`src/rtl/md5_search_ctrl.sv`:
```
// Brute-force candidate sequencer for a pipelined md5core: issues one candidate
// string per clock and watches the core output for the target digest.
module md5_search_ctrl #(
   parameter int unsigned LAT        = 65,
   parameter int unsigned MAX_CHARS  = 8,
   parameter logic [7:0]  CHAR_FIRST = 8'h61,
   parameter int unsigned CHAR_COUNT = 26
) (
   input  logic         clk,
   input  logic         rst_n,
   input  logic         start,
   input  logic         abort,
   input  logic [127:0] target_hash,
   input  logic [3:0]   start_len,
   input  logic [3:0]   max_len,
   output logic [511:0] md_message,
   output logic [63:0]  md_length,
   input  logic [127:0] md_hash,
   input  logic [511:0] md_message_out,
   output logic         busy,
   output logic         found,
   output logic         done,
   output logic [511:0] found_msg,
   output logic [47:0]  cand_count
);

   localparam int unsigned   DW          = (CHAR_COUNT > 1) ? $clog2(CHAR_COUNT) : 1;
   localparam logic [DW-1:0] DIG_LAST    = DW'(CHAR_COUNT - 1);
   localparam logic [5:0]    MAX_LEN_LIM = 6'(MAX_CHARS);

   typedef enum logic [1:0] {S_IDLE, S_RUN, S_DRAIN, S_DONE} state_t;

   state_t          state_q, state_d;
   logic [DW-1:0]   digit_q [MAX_CHARS];
   logic [DW-1:0]   digit_d [MAX_CHARS];
   logic [DW-1:0]   inc_digit_s [MAX_CHARS];
   logic [5:0]      len_q, len_d;
   logic [5:0]      max_len_q, max_len_d;
   logic [5:0]      md_len_q, md_len_d;
   logic [127:0]    target_q, target_d;
   logic [511:0]    msg_q, msg_d;
   logic [511:0]    cand_msg_s;
   logic            md_valid_q, md_valid_d;
   logic [LAT-1:0]  valid_q, valid_d;
   logic            busy_q, busy_d;
   logic            found_q, found_d;
   logic            done_q, done_d;
   logic [511:0]    found_msg_q, found_msg_d;
   logic [47:0]     cnt_q, cnt_d;
   logic            carry_s;
   logic            start_ok_s;
   logic            hit_s;
   logic            drain_empty_s;

   // md_valid_q marks the candidate sitting on md_message; valid_q then tracks it through the core.
   assign start_ok_s    = (start_len != 4'd0) && ({2'b00, start_len} <= MAX_LEN_LIM) &&
                          ({2'b00, max_len} <= MAX_LEN_LIM) && (max_len >= start_len);
   assign hit_s         = valid_q[LAT-1] && (md_hash == target_q);
   assign drain_empty_s = !md_valid_q && (valid_q[LAT-2:0] == '0);

   // Candidate image of the current digits and its odometer increment.
   always_comb begin
      cand_msg_s  = '0;
      inc_digit_s = digit_q;
      carry_s     = 1'b1;
      for (int i = 0; i < int'(MAX_CHARS); i++) begin
         if (6'(i) < len_q) begin
            cand_msg_s[511-8*i -: 8] = CHAR_FIRST + 8'(digit_q[i]);
         end else begin
            cand_msg_s[511-8*i -: 8] = 8'h00;
         end
      end
      for (int i = int'(MAX_CHARS) - 1; i >= 0; i--) begin
         if (carry_s && (6'(i) < len_q)) begin
            if (digit_q[i] == DIG_LAST) begin
               inc_digit_s[i] = '0;
            end else begin
               inc_digit_s[i] = digit_q[i] + DW'(1);
               carry_s        = 1'b0;
            end
         end else begin
            inc_digit_s[i] = digit_q[i];
         end
      end
   end

   // Next-state and datapath update for the search FSM.
   always_comb begin
      state_d     = state_q;
      digit_d     = digit_q;
      len_d       = len_q;
      max_len_d   = max_len_q;
      target_d    = target_q;
      msg_d       = msg_q;
      md_len_d    = md_len_q;
      md_valid_d  = 1'b0;
      valid_d     = {valid_q[LAT-2:0], md_valid_q};
      found_d     = found_q;
      done_d      = done_q;
      found_msg_d = found_msg_q;
      cnt_d       = cnt_q;
      if (abort) begin
         state_d = S_IDLE;
         valid_d = '0;
      end else begin
         case (state_q)
            S_IDLE, S_DONE: begin
               if (start && start_ok_s) begin
                  target_d  = target_hash;
                  len_d     = {2'b00, start_len};
                  max_len_d = {2'b00, max_len};
                  for (int i = 0; i < int'(MAX_CHARS); i++) digit_d[i] = '0;
                  found_d   = 1'b0;
                  done_d    = 1'b0;
                  cnt_d     = 48'd0;
                  valid_d   = '0;
                  state_d   = S_RUN;
               end else begin
                  state_d = state_q;
               end
            end
            S_RUN: begin
               msg_d      = cand_msg_s;
               md_len_d   = len_q;
               md_valid_d = 1'b1;
               cnt_d      = cnt_q + 48'd1;
               if (!carry_s) begin
                  digit_d = inc_digit_s;
               end else if (len_q == max_len_q) begin
                  state_d = S_DRAIN;
               end else begin
                  len_d = len_q + 6'd1;
                  for (int i = 0; i < int'(MAX_CHARS); i++) digit_d[i] = '0;
               end
            end
            S_DRAIN: begin
               if (drain_empty_s) begin
                  done_d  = 1'b1;
                  state_d = S_DONE;
               end else begin
                  state_d = S_DRAIN;
               end
            end
            default: state_d = S_IDLE;
         endcase
         // First match wins and also covers a match on the very last drained candidate.
         if ((state_q == S_RUN || state_q == S_DRAIN) && hit_s) begin
            found_d     = 1'b1;
            done_d      = 1'b1;
            found_msg_d = md_message_out;
            state_d     = S_DONE;
         end else begin
            found_d = found_d;
         end
         if (state_d == S_DONE) begin
            valid_d    = '0;
            md_valid_d = 1'b0;
         end else begin
            md_valid_d = md_valid_d;
         end
      end
      busy_d = (state_d == S_RUN) || (state_d == S_DRAIN);
   end

   // State and datapath registers with synchronous active-low reset.
   always_ff @(posedge clk) begin
      if (!rst_n) begin
         state_q     <= S_IDLE;
         for (int i = 0; i < int'(MAX_CHARS); i++) digit_q[i] <= '0;
         len_q       <= 6'd0;
         max_len_q   <= 6'd0;
         md_len_q    <= 6'd0;
         target_q    <= 128'd0;
         msg_q       <= 512'd0;
         md_valid_q  <= 1'b0;
         valid_q     <= '0;
         busy_q      <= 1'b0;
         found_q     <= 1'b0;
         done_q      <= 1'b0;
         found_msg_q <= 512'd0;
         cnt_q       <= 48'd0;
      end else begin
         state_q     <= state_d;
         digit_q     <= digit_d;
         len_q       <= len_d;
         max_len_q   <= max_len_d;
         md_len_q    <= md_len_d;
         target_q    <= target_d;
         msg_q       <= msg_d;
         md_valid_q  <= md_valid_d;
         valid_q     <= valid_d;
         busy_q      <= busy_d;
         found_q     <= found_d;
         done_q      <= done_d;
         found_msg_q <= found_msg_d;
         cnt_q       <= cnt_d;
      end
   end

   assign md_message = msg_q;
   assign md_length  = {55'd0, md_len_q, 3'b000};
   assign busy       = busy_q;
   assign found      = found_q;
   assign done       = done_q;
   assign found_msg  = found_msg_q;
   assign cand_count = cnt_q;

endmodule
```
`config.mk`:
```
export PLATFORM = ihp-sg13g2
export DESIGN_NAME = md5_search_ctrl
export DESIGN_NICKNAME = d
export VERILOG_FILES = /design/src/rtl/md5_search_ctrl.sv
export SDC_FILE = /design/constraint.sdc
export NUM_CORES = 2
export LEC_CHECK = 0
export ABC_AREA = 1
export BUFFER_PORTS_ARGS = -buffer_cell sg13g2_buf_4
export CORE_AREA = 20 20 633 636
export CTS_BUF_LIST = sg13g2_buf_8
export DETAILED_ROUTE_END_ITERATION = 7
export DIE_AREA = 0 0 653 656
export GPL_ROUTABILITY_DRIVEN = 0
export PLACE_DENSITY = 0.45
export SYNTH_ARGS = -nofsm -noshare
export SYNTH_HDL_FRONTEND = slang
export SYNTH_SLANG_ARGS = --single-unit
```
`constraint.sdc`:
```
create_clock -name clk -period 2.4 [get_ports clk]
set_input_delay 0.48 -clock clk [delete_from_list [all_inputs] [get_ports clk]]
set_output_delay 0.48 -clock clk [all_outputs]
set_load 0.02 [all_outputs]
```
==> reports/qor.txt <==
RUN STATUS
----------------------------------------------------------------------------
Result of the run                                               complete, but fails checks
Violations in the final reports                                 max-fanout violations

ROUTE
----------------------------------------------------------------------------
First-pass detailed-route iteration total                                  6
Remaining antenna violation count after routing                            0
Routed length per placed instance                                    44.0 um
Final wirelength                                                  362,000 um
Total routed wire length on the Metal2 layer                      181,000 um
Initial DRC Count                                                      2,499
Vias per Instance                                                       5.20
DRC Markers                                                                0
Wire length on Metal3                                             171,000 um
Via count                                                             42,800
Metal4 routed WL                                                     9750 um

TIMING
----------------------------------------------------------------------------
Transition time of the tightest slew-check pin                      0.377 ns
Max-fanout violation count                                                 1
Setup repair after global routing missed its margin                     true
Worst max-slew margin expressed relative to the limit                  85.0%
Final critical path time including I/O delays and setup              2.29 ns
Period utilization                                                     95.5%
Final hold viol count                                                      0
Hold WS                                                             0.173 ns
Final critical-path setup slack                                     0.109 ns
Aggregate negative setup slack                                          0 ns
Maximum clock frequency                                            0.436 GHz
Max-slew violation count                                                   0
Final clock skew                                                   0.0237 ns
Finish-stage setup viols                                                   0

WORST SETUP PATH
----------------------------------------------------------------------------
Cell class contributing the biggest share of worst-path delay   simple AND/OR/NAND/NOR gates
Category of the worst setup path capture point                     flip-flop
Worst EP required                                                    2.73 ns
Crit-path max cell delay                                             0.22 ns
WP buf/inv                                                                 6
Arrival time at the worst endpoint                                   2.63 ns
Top fanout value on the critical path                                      8
Reg-to-Reg Start                                                target_q[86]
Type of element launching the critical path                        flip-flop
Crit path cell chain                                            nand2b_1 > o21ai_1 > inv_1 > and3_1 > nand4_1 > nor4_1 > nand4_1 > buf_2 > nor3_2 > nand2_2 > buf_16 > buf_16 > buf_8 > buf_1 > o21ai_1 > a21oi_1
Critical-path top delay cell                                    sg13g2_dfrbpq_2
Launch point of the worst path                                  target_q[86]
Worst setup path class                                               reg2reg

SYNTHESIS
----------------------------------------------------------------------------
Cell count after synthesis                                             5,338
Area of the mapped netlist                                       78,700 um^2
Count of cell types in the netlist                                        39
Syn avg cell area                                                  14.7 um^2
Seq/Total Area, Yosys                                                  54.2%
Number of storage elements in the synthesis netlist                      871
Warnings from Yosys                                                        1

PLACED DESIGN
----------------------------------------------------------------------------
Pre-CTS setup slack                                                -0.496 ns
Placed wire-length estimate after detailed placement              325,000 um
Placed Instances                                                       8,047
Count of buffers from port buffering                                   1,412

FLOORPLANNING
----------------------------------------------------------------------------
Die Y-Extent                                                          656 um
Tap Cells                                                                  0
Initial Utilization                                                    21.0%
Die area                                                        428,000 um^2
Number of top-level pins                                               1,919
Die width                                                             653 um
Core Rows                                                                162
Core area                                                       375,000 um^2

LAYOUT
----------------------------------------------------------------------------
Layout overhead on the synthesized area                                45.3%
Nets@finish                                                            8,992
Antenna Cells                                                              0
Layout cell share with drive strength beyond 1                         23.2%
Finished Layout Cells                                                  8,224

WORST HOLD PATH
----------------------------------------------------------------------------
Worst min-delay path class                                            in2reg
Startpoint of the lowest-slack hold path                        target_hash[78]

CLOCK NETWORK
----------------------------------------------------------------------------
Clock-pin slew on the worst setup and hold paths                     0.04 ns
Clock tree from TritonCTS                                              built
Worst-Skew Late Latency                                              0.47 ns
CTS sink count                                                           871
Inserted Clock Buffers                                                   129
Worst-case clock buffer depth                                              3
Root buffer cell                                                sg13g2_buf_8
Count of H-tree levels built during CTS                                    4

GLOBAL ROUTE
----------------------------------------------------------------------------
Global routing usage on Metal4                                        0.320%
Via count of the first global-routing pass                            44,100
GRT Residual Overflow                                                      0
GR Util Metal3                                                         18.0%
Wire length of the first global-routing pass                      465,000 um
Largest net degree at the start of global routing                         17
Total routing resource utilization after global routing                10.4%
Antenna violations before repair                                           0
Global route hottest layer                                            Metal2
Metal2 demand-to-capacity share in global routing                      23.9%

PWR
----------------------------------------------------------------------------
Leakage power total                                                16,900 nW
Maximum VDD drop                                                     8.30 mV
Power per Cell Area                                              265 nW/um^2

FLOW RUN
----------------------------------------------------------------------------
Maximum Capacitance Violations                                             0

[synth_stat cells]
cell type	number	area, um^2
sg13g2_nand2b_2	2	29.0
sg13g2_dlygate4sd2_1	1	14.5
sg13g2_xnor2_1	25	363
sg13g2_tiehi	1	7.26
sg13g2_nand3b_1	22	279
sg13g2_nor3_2	6	98.0
sg13g2_nor2_2	8	87.1
sg13g2_a22oi_1	41	445
sg13g2_nand4_1	87	947
sg13g2_and2_1	13	118
sg13g2_and4_1	2	29.0
sg13g2_nand2b_1	56	508
sg13g2_or2_1	3	27.2
sg13g2_buf_2	16	145
sg13g2_and3_1	7	88.9
sg13g2_buf_4	10	145
sg13g2_inv_1	989	5380
sg13g2_a21oi_1	783	7100
sg13g2_buf_1	786	5700
sg13g2_nor4_2	1	21.8
sg13g2_buf_8	15	354
sg13g2_tielo	1	7.26
sg13g2_nor3_1	138	1250
sg13g2_nor2_1	223	1620
sg13g2_nand2_1	260	1890
sg13g2_a21oi_2	8	116
sg13g2_inv_8	1	18.1
sg13g2_a221oi_1	9	131
sg13g2_dfrbpq_1	871	42700
sg13g2_xor2_1	25	363
sg13g2_inv_2	8	58.1
sg13g2_nand3_1	77	699
sg13g2_nand2_2	15	163
sg13g2_nor2b_1	32	290
sg13g2_buf_16	3	136
sg13g2_nor4_1	78	849
sg13g2_nor2b_2	4	50.8
sg13g2_inv_4	2	21.8
sg13g2_o21ai_1	709	6430
[cell usage in the layout (no fill, tap or decap), drive strengths merged]
master  count
buf      2330
inv      1012
tiehi     871
dfrbpq    871
a21oi     791
o21ai     709
tielo     506
nand2     275
nor2      231
nor3      144
nand4      87
nor4       79
nand3      77
nand2b     58
a22oi      41
nor2b      36
xnor2      25
xor2       25
nand3b     22
and2       13
a221oi      9
and3        7
or2         3
and4        2
[worst paths after layout]
| check | endpoint | slack [ns] | cells past startpoint |
|---|---|---|---|
| hold / removal | target_q[78] | 0.17 | 3 |
| hold reg to reg | valid_q[24] | 0.27 | 2 |
| setup / recovery | found_msg[180] | 0.11 | 16 |
| setup reg to reg | found_msg[180] | 0.11 | 16 |
[metal layers]
layer	vias to the layer above	part of all wire (%)
Metal5	-	0.039
Metal4	14	2.7
Metal3	974	47
Metal2	19900	50
Metal1	21900	-
[area by class of cell]
type	instances	area (um^2)
fill	25300	261000
sequential	871	42700
timing repair buffer	2199	28800
multi-input combinational	2634	24200
tie	1377	9990
inverter	1000	5490
clock buffer	131	3090
clock inverter	12	78.0
[logic make-up after synthesis]
kind of cell	synth area share, %
simple gates	11.5
compound gates	18.1
flops	54.2
buf+inv	15.2
xor+xnor	0.923
other cells	0.0185
[per-stage QoR]
stage | util, % | area [um^2] | total power [mW]
6_report | 30.5 | 114000 | 30.3
5_1_grt | 30.5 | 114000 | 31.2
4_1_cts | 30.3 | 114000 | 30.4
3_5_place_dp | 29.4 | 110000 | 22.3
3_3_place_gp | 29.4 | 110000 | 22.3
2_1_floorplan | - | 88600 | 21.2
[worst register-to-register path: stages, from the launching register on]
cell and delay [ns]:
sg13g2_dfrbpq_2 0.22, sg13g2_nand2b_1 0.09, sg13g2_o21ai_1 0.06, sg13g2_inv_1 0.06
sg13g2_and3_1 0.15, sg13g2_nand4_1 0.21, sg13g2_nor4_1 0.18, sg13g2_nand4_1 0.18
sg13g2_buf_2 0.13, sg13g2_nor3_2 0.10, sg13g2_nand2_2 0.12, sg13g2_buf_16 0.12
sg13g2_buf_16 0.11, sg13g2_buf_8 0.09, sg13g2_buf_1 0.16, sg13g2_o21ai_1 0.15
sg13g2_a21oi_1 0.05
[flip-flops by register name, summed over array words and instances, names as in the netlist, 2 cells and up]
signal	flops
cand_count	48
state_q	2
valid_q	65
md_message	56
md_len_q	6
len_q	6
target_q	128
digit_q	40
max_len_q	4
found_msg	512
[what timing repair did]
item | in CTS | in global routing
gates cloned | 0 | 0
hold buffers | 0 | 0
setup endpoints to repair | 599 | 573
pin swaps | 1 | 42
hold endpoints to repair | 0 | 0
setup buffers | 6 | 32
gates resized for setup | 8 | 73
[where the power goes]
| group | total, mW | switching [mW] | internal, mW |
|---|---|---|---|
| Clock | 8.12 | 4.07 | 4.03 |
| Sequential | 19.8 | 0.0582 | 19.7 |
| Combinational | 2.43 | 1.46 | 0.970 |
| Total | 30.3 | 5.59 | 24.7 |
(Power assumes the default switching activity.)
